--- src/rtl/vc_out_arbiter.sv ---
// Virtual-channel output stage for one router output port.
// Round-robin arbitration across NUM_VC input VCs, gated by per-VC
// downstream credit counters, with an optional wormhole packet lock.
// The winning flit is registered onto the link one cycle after grant.
module vc_out_arbiter #(
  parameter int NUM_VC       = 6,
  parameter int DW           = 32,
  parameter int CREDIT_DEPTH = 4,
  parameter int LOCK_PKT     = 0
) (
  input  logic                      clk,
  input  logic                      rst,
  input  logic [NUM_VC*DW-1:0]      data_in,
  input  logic [NUM_VC-1:0]         valid_in,
  input  logic [NUM_VC-1:0]         tail_in,
  output logic [NUM_VC-1:0]         ready_out,
  input  logic                      credit_in,
  input  logic [$clog2(NUM_VC)-1:0] credit_vc,
  output logic [DW-1:0]             data_out,
  output logic                      valid_out,
  output logic [$clog2(NUM_VC)-1:0] vc_out,
  output logic                      credit_err
);

  localparam int VCW = $clog2(NUM_VC);
  localparam int CW  = $clog2(CREDIT_DEPTH + 1);
  localparam logic [CW-1:0]  CRED_MAX   = CW'(CREDIT_DEPTH);
  localparam logic [CW-1:0]  CRED_ONE   = CW'(1);
  localparam logic [CW-1:0]  CRED_ZERO  = CW'(0);
  localparam logic [VCW-1:0] LAST_VC    = VCW'(NUM_VC - 1);
  localparam logic [VCW-1:0] VC_ZERO    = VCW'(0);
  localparam logic [VCW-1:0] VC_ONE     = VCW'(1);
  localparam logic [VCW:0]   NUM_VC_EXT = (VCW + 1)'(NUM_VC);

  // State
  logic [CW-1:0]  credit_q [NUM_VC];
  logic [CW-1:0]  credit_d [NUM_VC];
  logic [VCW-1:0] ptr_q, ptr_d;
  logic           lock_q, lock_d;
  logic [VCW-1:0] lock_vc_q, lock_vc_d;
  logic           err_q, err_d;
  logic [DW-1:0]  data_q;
  logic           valid_q;
  logic [VCW-1:0] vc_q;

  // Combinational
  logic [DW-1:0]       flit_s [NUM_VC];
  logic [NUM_VC-1:0]   elig_s;
  logic [2*NUM_VC-1:0] rot_s;
  logic [VCW:0]        off_s;
  logic [VCW:0]        sum_s;
  logic                gnt_vld_s;
  logic [VCW-1:0]      gnt_idx_s;
  logic                ret_ok_s;
  logic [NUM_VC-1:0]   inc_s;
  logic [NUM_VC-1:0]   dec_s;

  // Split the packed input bus into per-VC flits and compute eligibility.
  always_comb begin
    for (int i = 0; i < NUM_VC; i++) begin
      flit_s[i] = data_in[i*DW +: DW];
      elig_s[i] = valid_in[i] && (credit_q[i] != CRED_ZERO) &&
                  (!lock_q || (lock_vc_q == VCW'(i)));
    end
  end

  // Round-robin pick: rotate eligibility so ptr lands at bit 0, take lowest set bit.
  always_comb begin
    rot_s     = {elig_s, elig_s} >> ptr_q;
    gnt_vld_s = |rot_s[NUM_VC-1:0];
    off_s     = {(VCW+1){1'b0}};
    for (int k = NUM_VC - 1; k >= 0; k--) begin
      if (rot_s[k]) begin
        off_s = (VCW + 1)'(k);
      end else begin
        off_s = off_s;
      end
    end
    sum_s = {1'b0, ptr_q} + off_s;
    if (sum_s >= NUM_VC_EXT) begin
      sum_s = sum_s - NUM_VC_EXT;
    end else begin
      sum_s = sum_s;
    end
    gnt_idx_s = sum_s[VCW-1:0];
  end

  // Pop strobe to the winning input buffer; suppressed while in reset.
  always_comb begin
    ready_out = {NUM_VC{1'b0}};
    if (gnt_vld_s && !rst) begin
      ready_out[gnt_idx_s] = 1'b1;
    end else begin
      ready_out = {NUM_VC{1'b0}};
    end
  end

  // Credit counter next state: a return and a grant on the same VC cancel out.
  always_comb begin
    ret_ok_s = credit_in && ({1'b0, credit_vc} < NUM_VC_EXT);
    err_d    = err_q | (credit_in & ~ret_ok_s);
    for (int i = 0; i < NUM_VC; i++) begin
      inc_s[i]    = ret_ok_s && (credit_vc == VCW'(i));
      dec_s[i]    = gnt_vld_s && (gnt_idx_s == VCW'(i));
      credit_d[i] = credit_q[i];
      case ({inc_s[i], dec_s[i]})
        2'b10: begin
          if (credit_q[i] == CRED_MAX) begin
            err_d = 1'b1;
          end else begin
            credit_d[i] = credit_q[i] + CRED_ONE;
          end
        end
        2'b01:   credit_d[i] = credit_q[i] - CRED_ONE;
        default: credit_d[i] = credit_q[i];
      endcase
    end
  end

  // Pointer and packet-lock next state; both only move on a grant.
  always_comb begin
    ptr_d     = ptr_q;
    lock_d    = lock_q;
    lock_vc_d = lock_vc_q;
    if (gnt_vld_s) begin
      ptr_d     = (gnt_idx_s == LAST_VC) ? VC_ZERO : (gnt_idx_s + VC_ONE);
      lock_d    = (LOCK_PKT != 0) ? ~tail_in[gnt_idx_s] : 1'b0;
      lock_vc_d = gnt_idx_s;
    end else begin
      ptr_d     = ptr_q;
      lock_d    = lock_q;
      lock_vc_d = lock_vc_q;
    end
  end

  // Arbitration state: credits, round-robin pointer, lock and sticky error.
  always_ff @(posedge clk) begin
    if (rst) begin
      for (int i = 0; i < NUM_VC; i++) begin
        credit_q[i] <= CRED_MAX;
      end
      ptr_q     <= VC_ZERO;
      lock_q    <= 1'b0;
      lock_vc_q <= VC_ZERO;
      err_q     <= 1'b0;
    end else begin
      for (int i = 0; i < NUM_VC; i++) begin
        credit_q[i] <= credit_d[i];
      end
      ptr_q     <= ptr_d;
      lock_q    <= lock_d;
      lock_vc_q <= lock_vc_d;
      err_q     <= err_d;
    end
  end

  // Link output register: load on grant, otherwise drop valid and hold payload.
  always_ff @(posedge clk) begin
    if (rst) begin
      data_q  <= {DW{1'b0}};
      valid_q <= 1'b0;
      vc_q    <= VC_ZERO;
    end else if (gnt_vld_s) begin
      data_q  <= flit_s[gnt_idx_s];
      valid_q <= 1'b1;
      vc_q    <= gnt_idx_s;
    end else begin
      valid_q <= 1'b0;
    end
  end

  assign data_out   = data_q;
  assign valid_out  = valid_q;
  assign vc_out     = vc_q;
  assign credit_err = err_q;

endmodule

--- config.mk ---
export PLATFORM = ihp-sg13g2
export DESIGN_NAME = vc_out_arbiter
export DESIGN_NICKNAME = d
export VERILOG_FILES = /design/src/rtl/vc_out_arbiter.sv
export SDC_FILE = /design/constraint.sdc
export NUM_CORES = 1
export LEC_CHECK = 0
export BUFFER_PORTS_ARGS = -buffer_cell sg13g2_buf_2
export CORE_ASPECT_RATIO = 0.9
export CORE_MARGIN = 20
export CORE_UTILIZATION = 25
export CTS_BUF_LIST = sg13g2_buf_8
export DETAILED_ROUTE_END_ITERATION = 6
export GPL_TIMING_DRIVEN = 1
export HOLD_SLACK_MARGIN = 0.05
export PLACE_DENSITY = 0.48
export RECOVER_POWER = 50
export SYNTH_ARGS = -nofsm -noshare
export SYNTH_HDL_FRONTEND = slang
export SYNTH_SLANG_ARGS = --single-unit
--- constraint.sdc ---
create_clock -name clk -period 2.7 [get_ports clk]
set_input_delay 0.135 -clock clk [delete_from_list [all_inputs] [get_ports clk]]
set_output_delay 0.135 -clock clk [all_outputs]
set_load 0.02 [all_outputs]
==> flow_metrics.env, run 1 <==
export IMPL_synth_cell_types=36
export IMPL_grt_max_degree=17
export IMPL_synth_commonest_cells="o21ai_1 (87), dfrbpq_1 (58), mux2_1 (51), nor2_1 (40), nand3b_1 (36)"
export IMPL_rr_worst_depth=12
export IMPL_cts_buffers=17
export IMPL_dr_wl_metal4_um=535
export IMPL_antenna_found_initial=0
export IMPL_place_hpwl_um=25700
export IMPL_io_pins=253
export IMPL_post_route_drc_count=0
export IMPL_ys_warn_count=1
export IMPL_portBuffers=246
export IMPL_clock_skew_ns=0.00726
export IMPL_drv_fanout=1
export IMPL_cp_slowest_cell="dfrbpq_1"
export IMPL_drt_iter0_drc=208
export IMPL_yosys_area_top_type="dfrbpq_1"
export IMPL_drtPass1Iterations=4
export IMPL_synth_cell_area_um2=10100
export IMPL_max_slew_margin=0.820
export IMPL_timing_setup_tns_ns=0
export IMPL_final_max_slew_viol_count=0
export IMPL_grt_pass1_wl_um=44500
export IMPL_detail_route_wirelength_metal2_um=14200
export IMPL_place_ws_ns=0.134
export IMPL_hold_class="in2reg"
export IMPL_vias=5719
export IMPL_diodes=0
export IMPL_hold_path_startpoint="rst"
export IMPL_start_util=0.257
export IMPL_reg2reg_slack_ns=0.26
export IMPL_maxCapViolations=0
export IMPL_postSynthCellCount=641
export IMPL_dr_wl_metal3_um=15900
export IMPL_hold_path_depth=3
export IMPL_cts_hold_buf=0
export IMPL_syn_area_per_cell_um2=15.7
export IMPL_final_area_um2=13000
export IMPL_tapCellCount=0
export IMPL_path_clk_slew_ns=0.03
export IMPL_clock_latency_ns=0.23
export IMPL_rows=49
export IMPL_drive_gt1_frac=0.280
export IMPL_critical_path_required_ns=2.57
export IMPL_r2r_start="credit_q[2][0]"
export IMPL_yosysMostFrequentCell="o21ai_1"
export IMPL_cpMostUsedCell="buf_2"
export IMPL_wl_per_cell_um=31.0
export IMPL_fin_crit_sh=0.918
export IMPL_ant_nets=0
export IMPL_yosys_top_cells_area="dfrbpq_1 (28%), mux4_1 (12%), mux2_1 (9.2%)"
export IMPL_rsz0062_at_grt="false"
export IMPL_hold_path_end="data_out[7]"
export IMPL_finalWeightedCongestion=0.662
export IMPL_endpoint_kind="output port"
export IMPL_grt_pass1_vias=6217
export IMPL_fin_nets=1192
export IMPL_power_density_nw_per_um2=537
export IMPL_grt_overflow_total=0
export IMPL_die_w_um=251
export IMPL_register_area_um2=2840
export IMPL_die_h_um=230
export IMPL_tritoncts="done"
export IMPL_setup_viol=0
export IMPL_cp_arrival_ns=2.34
export IMPL_worstPathCellList="or3_1 -> buf_2 -> a22oi_1 -> mux2_1 -> nand3_1 -> o21ai_1 -> nand3_1 -> o21ai_1 -> nor2_2 -> buf_2 -> nor4_1 -> buf_2"
export IMPL_violations="max-fanout violations"
export IMPL_ys_seq_area_frac=0.283
export IMPL_p_total_mw=6.96
export IMPL_netlist_area_leader_share=0.283
export IMPL_worst_pin_slew_ns=0.451
export IMPL_peakVddDrop_mv=5.27
export IMPL_core_area_um2=39100
export IMPL_dieArea_um2=57900
export IMPL_r2r_end="credit_q[2][0]"
export IMPL_cts_root_buf="buf_8"
export IMPL_slowest_delay_ns=0.23
export IMPL_cts_htree_levels=4
export IMPL_multi_input_area_um2=6360
export IMPL_start_kind="flip-flop"
export IMPL_outcome="complete, but fails checks"
export IMPL_fmax_mhz=403
export IMPL_area_growth_pct=28.8
export IMPL_holdWs_ns=0.154
export IMPL_viasPerCell=5.80
export IMPL_synth_top_flop_cell="dfrbpq_1"
export IMPL_crit_path_max_fanout=8
export IMPL_p_leak_nw=1690
export IMPL_n_fill_cell=2664
export IMPL_cts_sinks=58
export IMPL_ys_ff_latch=58
export IMPL_setup_ws_ns=0.221
export IMPL_dpl_cell_area_um2=12500
export IMPL_track_usage=0.0694
export IMPL_clockBufferDepth=2
export IMPL_wl_um=30600
export IMPL_critPathKind="reg2out"
export IMPL_hold_viol=0
export IMPL_fin_crit_ns=2.48
placed cells by master (no fill, tap or decap):
master | Yosys | routed
xnor2_1 | 7 | 7
o21ai_1 | 87 | 87
tiehi | 1 | 58
nor2b_2 | 0 | 1
buf_2 | 19 | 220
nor2_2 | 23 | 23
nor2_1 | 40 | 40
nor2b_1 | 14 | 13
inv_1 | 9 | 14
nor3_1 | 13 | 14
dfrbpq_2 | 0 | 1
mux2_1 | 51 | 51
nand2_1 | 31 | 31
nand3_1 | 28 | 28
inv_2 | 0 | 1
buf_1 | 28 | 108
a21oi_1 | 24 | 23
or2_1 | 7 | 7
and4_1 | 4 | 4
a22oi_1 | 15 | 15
buf_4 | 12 | 3
or3_1 | 7 | 5
and2_1 | 18 | 18
and3_2 | 2 | 1
nand2b_1 | 14 | 14
dfrbpq_1 | 58 | 57
or3_2 | 0 | 2
xor2_1 | 3 | 3
or4_1 | 1 | 1
nor3_2 | 2 | 1
and3_1 | 3 | 4
nor4_1 | 6 | 6
buf_8 | 5 | 18
a21oi_2 | 4 | 5
a21o_1 | 7 | 7
mux4_1 | 32 | 32
nand4_1 | 12 | 12
a221oi_1 | 15 | 15
nand3b_1 | 36 | 36
layer usage:
layer,share of wire,vias to the layer above,track usage
Metal5,0,-,0
Metal4,0.017,0,0
Metal3,0.52,68,0.133
Metal2,0.46,2591,0.146
Metal1,-,3060,-
power breakdown:
| group | switching (mW) | internal, mW |
|---|---|---|
| sequential | 0.154 | 1.64 |
| clock | 0.282 | 0.464 |
| combinational | 2.20 | 2.22 |
| total | 2.64 | 4.32 |
sequential cells by signal, indices dropped and copies added (netlist names):
signal and count:
credit_q 18, ptr_q 3, data_out 32, valid_out 1, vc_out 3, credit_err 1
layout make-up:
type,instances,share of cell area
clock buffers,17,0.0310
clock inverters,6,0.00252
inverters,9,0.00392
multi-input cells,506,0.491
flip-flops and latches,58,0.219
tie cells,58,0.0325
repair buffers,332,0.220
through the flow:
step / util / cells
4_1_cts: 0.331 / 977
6_report: 0.331 / 986
5_1_grt: 0.331 / 986
2_1_floorplan: - / 698
3_5_place_dp: 0.319 / 953
3_3_place_gp: 0.319 / 953
critical path, delay by kind of cell (launching register included):
| family | cells | cell delay [ns] |
|---|---|---|
| DFF | 1 | 0.23 |
| AOI/OAI and AO/OA | 3 | 0.50 |
| muxes | 1 | 0.15 |
| buffers and inverters | 3 | 0.45 |
| and+or+nand+nor | 5 | 0.79 |
timing repair:
| action | 4_1_cts | 5_1_grt |
|---|---|---|
| setup buffers | 1 | 9 |
| endpoints found under the setup margin | 1 | 14 |
| pin swaps | 2 | 8 |
| gates resized for setup | 2 | 13 |
cells by family (layout without fill, tap and decap cells):
family | Yosys count | in the layout | share of synthesized area
simple gates | 261 | 261 | 0.252
compound gates | 152 | 152 | 0.153
mux | 83 | 83 | 0.213
buf+inv | 76 | 364 | 0.0848
flops | 58 | 58 | 0.283
xor+xnor | 10 | 10 | 0.0144
other cells | 1 | 58 | 0.000722
how the worst max path moves through the flow:
stage,cells after the start,startpoint,end
6_report,12,credit_q[0][0],ready_out[0]
3_5_place_dp,12,credit_q[2][0],data_out[30]
4_1_cts,13,ptr_q[1],ready_out[0]
5_1_grt,12,credit_q[2][0],ready_out[0]
2_1_floorplan,13,credit_q[1][0],ready_out[0]
3_3_place_gp,12,credit_q[2][0],data_out[23]
Note: power is estimated with default switching activity, not from simulation.
==> run 2: changes to the inputs <==
CELL_PAD_IN_SITES_DETAIL_PLACEMENT = 2   (was default)
CELL_PAD_IN_SITES_GLOBAL_PLACEMENT = 2   (was default)
PLACE_DENSITY = 0.71   (was 0.48)
==> flow_metrics.env, run 2 (synthesis results as in run 1) <==
export IMPL_wl_per_cell_um=34.5
export IMPL_register_area_um2=2840
export IMPL_final_area_um2=13000
export IMPL_final_cells=994
export IMPL_r2r_end="credit_q[1][1]"
export IMPL_cpMostUsedCell="buf_2"
export IMPL_drtPass1Iterations=4
export IMPL_start_util=0.257
export IMPL_place_hpwl_um=29300
export IMPL_rows=49
export IMPL_critical_path_depth=13
export IMPL_peakVddDrop_mv=6.76
export IMPL_pwr_share_clk=0.104
export IMPL_max_slew_margin=0.858
export IMPL_viasPerCell=5.78
export IMPL_final_cell_mix="buf_2 (218), buf_1 (118), o21ai_1 (87)"
export IMPL_holdWs_ns=0.232
export IMPL_path_delay_family="simple AND/OR/NAND/NOR gates"
export IMPL_path_clk_slew_ns=0.03
export IMPL_r2r_start="credit_q[0][0]"
export IMPL_p_total_mw=7.14
export IMPL_dieArea_um2=57900
export IMPL_clockBufferDepth=2
export IMPL_start_kind="flip-flop"
export IMPL_rr_worst_depth=14
export IMPL_p_comb_frac=0.644
export IMPL_diodes=0
export IMPL_critPathKind="reg2out"
export IMPL_hold_path_depth=4
export IMPL_clock_skew_ns=0.00613
export IMPL_crit_path_max_fanout=8
export IMPL_hold_path_startpoint="data_in[158]"
export IMPL_critical_path_required_ns=2.57
export IMPL_final_max_slew_viol_count=0
export IMPL_cts_buffers=17
export IMPL_core_area_um2=39100
export IMPL_die_w_um=251
export IMPL_final_common_cell="buf_2"
export IMPL_wl_um=34300
export IMPL_p_seq_frac=0.252
export IMPL_hold_path_end="data_out[30]"
export IMPL_setup_viol=0
export IMPL_antenna_found_initial=0
export IMPL_maxCapViolations=0
export IMPL_rsz0062_at_grt="true"
export IMPL_p_int_mw=4.37
export IMPL_place_ws_ns=0.130
export IMPL_tapCellCount=0
export IMPL_grt_overflow_total=0
export IMPL_multi_input_area_um2=6360
export IMPL_finalWeightedCongestion=0.650
export IMPL_tritoncts="done"
export IMPL_swShare=0.388
export IMPL_outcome="complete, but fails checks"
export IMPL_clock_latency_ns=0.23
export IMPL_vias=5745
export IMPL_p_leak_nw=1660
export IMPL_portBuffers=246
export IMPL_fin_crit_ns=2.55
export IMPL_slowest_delay_ns=0.27
export IMPL_area_growth_pct=29.5
export IMPL_cts_htree_levels=4
export IMPL_grt_pass1_wl_um=49900
export IMPL_dpl_cell_area_um2=12500
export IMPL_post_route_drc_count=0
export IMPL_largest_register_ffs=32
export IMPL_worstPathCellList="or3_2 -> buf_1 -> a22oi_1 -> mux2_1 -> nand3_1 -> o21ai_1 -> buf_2 -> nand3_1 -> o21ai_1 -> nor2_1 -> buf_2 -> nor4_1 -> buf_2"
export IMPL_die_h_um=230
export IMPL_cts_sinks=58
export IMPL_reg2reg_slack_ns=0.19
export IMPL_grt_max_degree=17
export IMPL_hold_class="in2reg"
export IMPL_fin_crit_sh=0.943
export IMPL_cts_root_buf="buf_8"
export IMPL_cp_slowest_cell="or3_2"
export IMPL_path_buf_inv=4
export IMPL_hold_viol=0
export IMPL_n_fill_cell=2827
export IMPL_cts_hold_buf=0
export IMPL_power_density_nw_per_um2=548
export IMPL_grt_pass1_vias=6652
export IMPL_endpoint_kind="output port"
export IMPL_worst_pin_slew_ns=0.356
export IMPL_power_switching_mw=2.77
export IMPL_drt_iter0_drc=210
export IMPL_ant_nets=0
export IMPL_drv_fanout=1
export IMPL_setup_ws_ns=0.154
export IMPL_fin_nets=1200
export IMPL_track_usage=0.0777
export IMPL_final_util=0.333
export IMPL_fmax_mhz=393
export IMPL_placed_cells=958
export IMPL_io_pins=253
export IMPL_timing_setup_tns_ns=0
export IMPL_cp_arrival_ns=2.41
export IMPL_drive_gt1_frac=0.274
export IMPL_violations="max-fanout violations"
run 2: changes by cell type in the layout (fill, tap and decap cells not counted), sizes merged:
| cell | before | now |
|---|---|---|
| buf | 349 | 357 |
run 2: routing by layer:
layer | routed length, um | share of wire | GRT usage | up-vias
Metal1 | - | - | - | 3083
Metal2 | 16500 | 0.48 | 0.166 | 2645
Metal4 | 161 | 0.0047 | 0.000533 | 0
Metal5 | 0 | 0 | 0 | -
Metal3 | 17600 | 0.51 | 0.145 | 17
run 2: worst max-delay path by stage:
stage / endpoint / slack [ns] / startpoint
final: ready_out[0] / 0.15 / credit_q[0][0]
after global routing: ready_out[0] / -0.06 / credit_q[4][0]
after CTS: ready_out[0] / 0.004 / credit_q[0][0]
after detailed placement: data_out[16] / 0.13 / credit_q[0][0]
after global placement: credit_err / 0.18 / credit_q[0][0]
after floorplan: ready_out[0] / 0.63 / credit_q[1][0]
run 2: cell type report:
| cell class | instances | area share |
|---|---|---|
| flip-flops and latches | 58 | 0.218 |
| inverters | 9 | 0.00376 |
| repair buffers | 340 | 0.224 |
| clock inverters | 6 | 0.00251 |
| tie cells | 58 | 0.0323 |
| multi-input cells | 506 | 0.489 |
| clock buffers | 17 | 0.0308 |
run 2: what timing repair did:
action                                  CTS  global route
endpoints found under the hold margin     0             0
endpoints found under the setup margin    1            27
setup buffers                             2            11
gates resized for setup                   0             5
pin swaps                                 2             6
run 2: worst min-delay path, stage by stage:
cell and delay [ns]:
buf_2 0.05, mux2_1 0.09, o21ai_1 0.06, o21ai_1 0.07
run 2: power groups by stage:
stage | registers, mW | logic, mW | clock network (mW)
global placement | 1.80 | 4.48 | 0
floorplan | 1.86 | 3.54 | 0
finish | 1.80 | 4.60 | 0.741
CTS | 1.81 | 4.58 | 0.757
detailed placement | 1.81 | 4.56 | 0
global route | 1.83 | 5.01 | 0.796
==> run 3: changes to the inputs <==
CORE_ASPECT_RATIO = 1.75   (was 0.9)
==> flow_metrics.env, run 3 (synthesis results as in run 1) <==
export IMPL_antenna_found_initial=0
export IMPL_clock_skew_ns=0.00590
export IMPL_critPathKind="reg2out"
export IMPL_fmax_mhz=403
export IMPL_cp_arrival_ns=2.35
export IMPL_post_route_drc_count=0
export IMPL_outcome="complete, but fails checks"
export IMPL_endpoint_kind="output port"
export IMPL_grt_util_metal2=0.190
export IMPL_grt_overflow_total=0
export IMPL_finalWeightedCongestion=0.637
export IMPL_max_slew_margin=0.850
export IMPL_drive_gt1_frac=0.284
export IMPL_tritoncts="done"
export IMPL_grt_pass1_wl_um=48900
export IMPL_setup_viol=0
export IMPL_cts_hold_buf=0
export IMPL_clock_latency_ns=0.23
export IMPL_diodes=0
export IMPL_wl_um=33300
export IMPL_fin_crit_ns=2.48
export IMPL_hold_viol=0
export IMPL_io_pins=253
export IMPL_core_area_um2=39400
export IMPL_peakVddDrop_mv=3.98
export IMPL_track_usage=0.0761
export IMPL_cts_sinks=58
export IMPL_cts_htree_levels=4
export IMPL_final_util=0.333
export IMPL_rows=69
export IMPL_dieArea_um2=58500
export IMPL_wl_per_cell_um=33.3
export IMPL_critical_path_required_ns=2.57
export IMPL_final_cell_mix="buf_2 (222), buf_1 (115), o21ai_1 (87)"
export IMPL_p_leak_nw=1670
export IMPL_viasPerCell=5.81
export IMPL_tapCellCount=0
export IMPL_largest_register_ffs=32
export IMPL_n_fill_cell=2883
export IMPL_crit_path_max_fanout=6
export IMPL_setup_ws_ns=0.216
export IMPL_final_max_slew_viol_count=0
export IMPL_path_clk_slew_ns=0.03
export IMPL_place_ws_ns=0.162
export IMPL_drv_fanout=1
export IMPL_timing_setup_tns_ns=0
export IMPL_hold_class="in2reg"
export IMPL_clockBufferDepth=2
export IMPL_violations="max-fanout violations"
export IMPL_grt_pass1_vias=6400
export IMPL_grt_busiest_layer="Metal2"
export IMPL_fin_crit_sh=0.920
export IMPL_cts_root_buf="buf_8"
export IMPL_place_hpwl_um=28600
export IMPL_maxCapViolations=0
export IMPL_drtPass1Iterations=4
export IMPL_die_w_um=192
export IMPL_area_growth_pct=30.7
export IMPL_die_h_um=305
export IMPL_power_density_nw_per_um2=544
export IMPL_metal3_usage=0.119
export IMPL_cts_buffers=17
export IMPL_grt_max_degree=17
export IMPL_worst_pin_slew_ns=0.375
export IMPL_start_kind="flip-flop"
export IMPL_drt_iter0_drc=215
export IMPL_portBuffers=246
export IMPL_final_common_cell="buf_2"
export IMPL_fin_nets=1205
export IMPL_ant_nets=0
export IMPL_start_util=0.255
export IMPL_vias=5801
export IMPL_use_metal4=0.00310
[run 3: stage by stage]
step           hold slack (ns)  cell area [um^2]  power (mW)  cells
2_1_floorplan            0.321             10500        5.40    698
3_3_place_gp             0.286             12600        6.35    960
3_5_place_dp             0.291             12600        6.40    960
4_1_cts                  0.208             13000        7.17    983
5_1_grt                  0.220             13100        7.64    999
6_report                 0.222             13100        7.14    999
[run 3: routing by layer]
metal	vias up	routed length, um	part of all wire
Metal5	-	0	0
Metal3	63	14900	0.45
Metal4	0	620	0.019
Metal1	3092	-	-
Metal2	2646	17700	0.53
[run 3: path summary, 6_finish.rpt]
path,start,end,slack (ns),cells after the start
setup / recovery,credit_q[2][0],ready_out[0],0.22,13
hold / removal,rst,vc_out[0],0.22,3
setup reg to reg,credit_q[2][0],data_out[2],0.24,14
hold reg to reg,data_out[31],data_out[31],0.29,2
[run 3: repair_timing]
| action | 4_1_cts | 5_1_grt |
|---|---|---|
| pin swaps | 0 | 7 |
| setup buffers | 0 | 16 |
| endpoints found under the setup margin | 1 | 39 |
| gates resized for setup | 1 | 12 |
[run 3: cell type report]
type                            count  area, um^2  area share
Sequential cell                    58        2840       0.216
Multi-Input combinational cell    506        6380       0.486
Inverter                            9        50.8     0.00387
Clock inverter                      6        32.7     0.00249
Timing Repair Buffer              345        3010       0.229
Clock buffer                       17         401      0.0305
Tie cell                           58         421      0.0320
[run 3: where the power goes]
| part | switching [mW] | internal, mW | total [mW] |
|---|---|---|---|
| Sequential | 0.151 | 1.64 | 1.79 |
| Clock | 0.277 | 0.463 | 0.742 |
| Combinational | 2.27 | 2.34 | 4.61 |
[run 3: worst max-delay path, cell delays in order (launching register included)]
cell,delay (ns)
dfrbpq_1,0.22
or3_1,0.22
buf_2,0.13
a22oi_1,0.12
mux2_1,0.14
nand3_1,0.15
o21ai_1,0.19
nand3_1,0.14
o21ai_1,0.18
nor2_1,0.10
buf_8,0.10
buf_2,0.13
nor4_2,0.13
buf_2,0.15
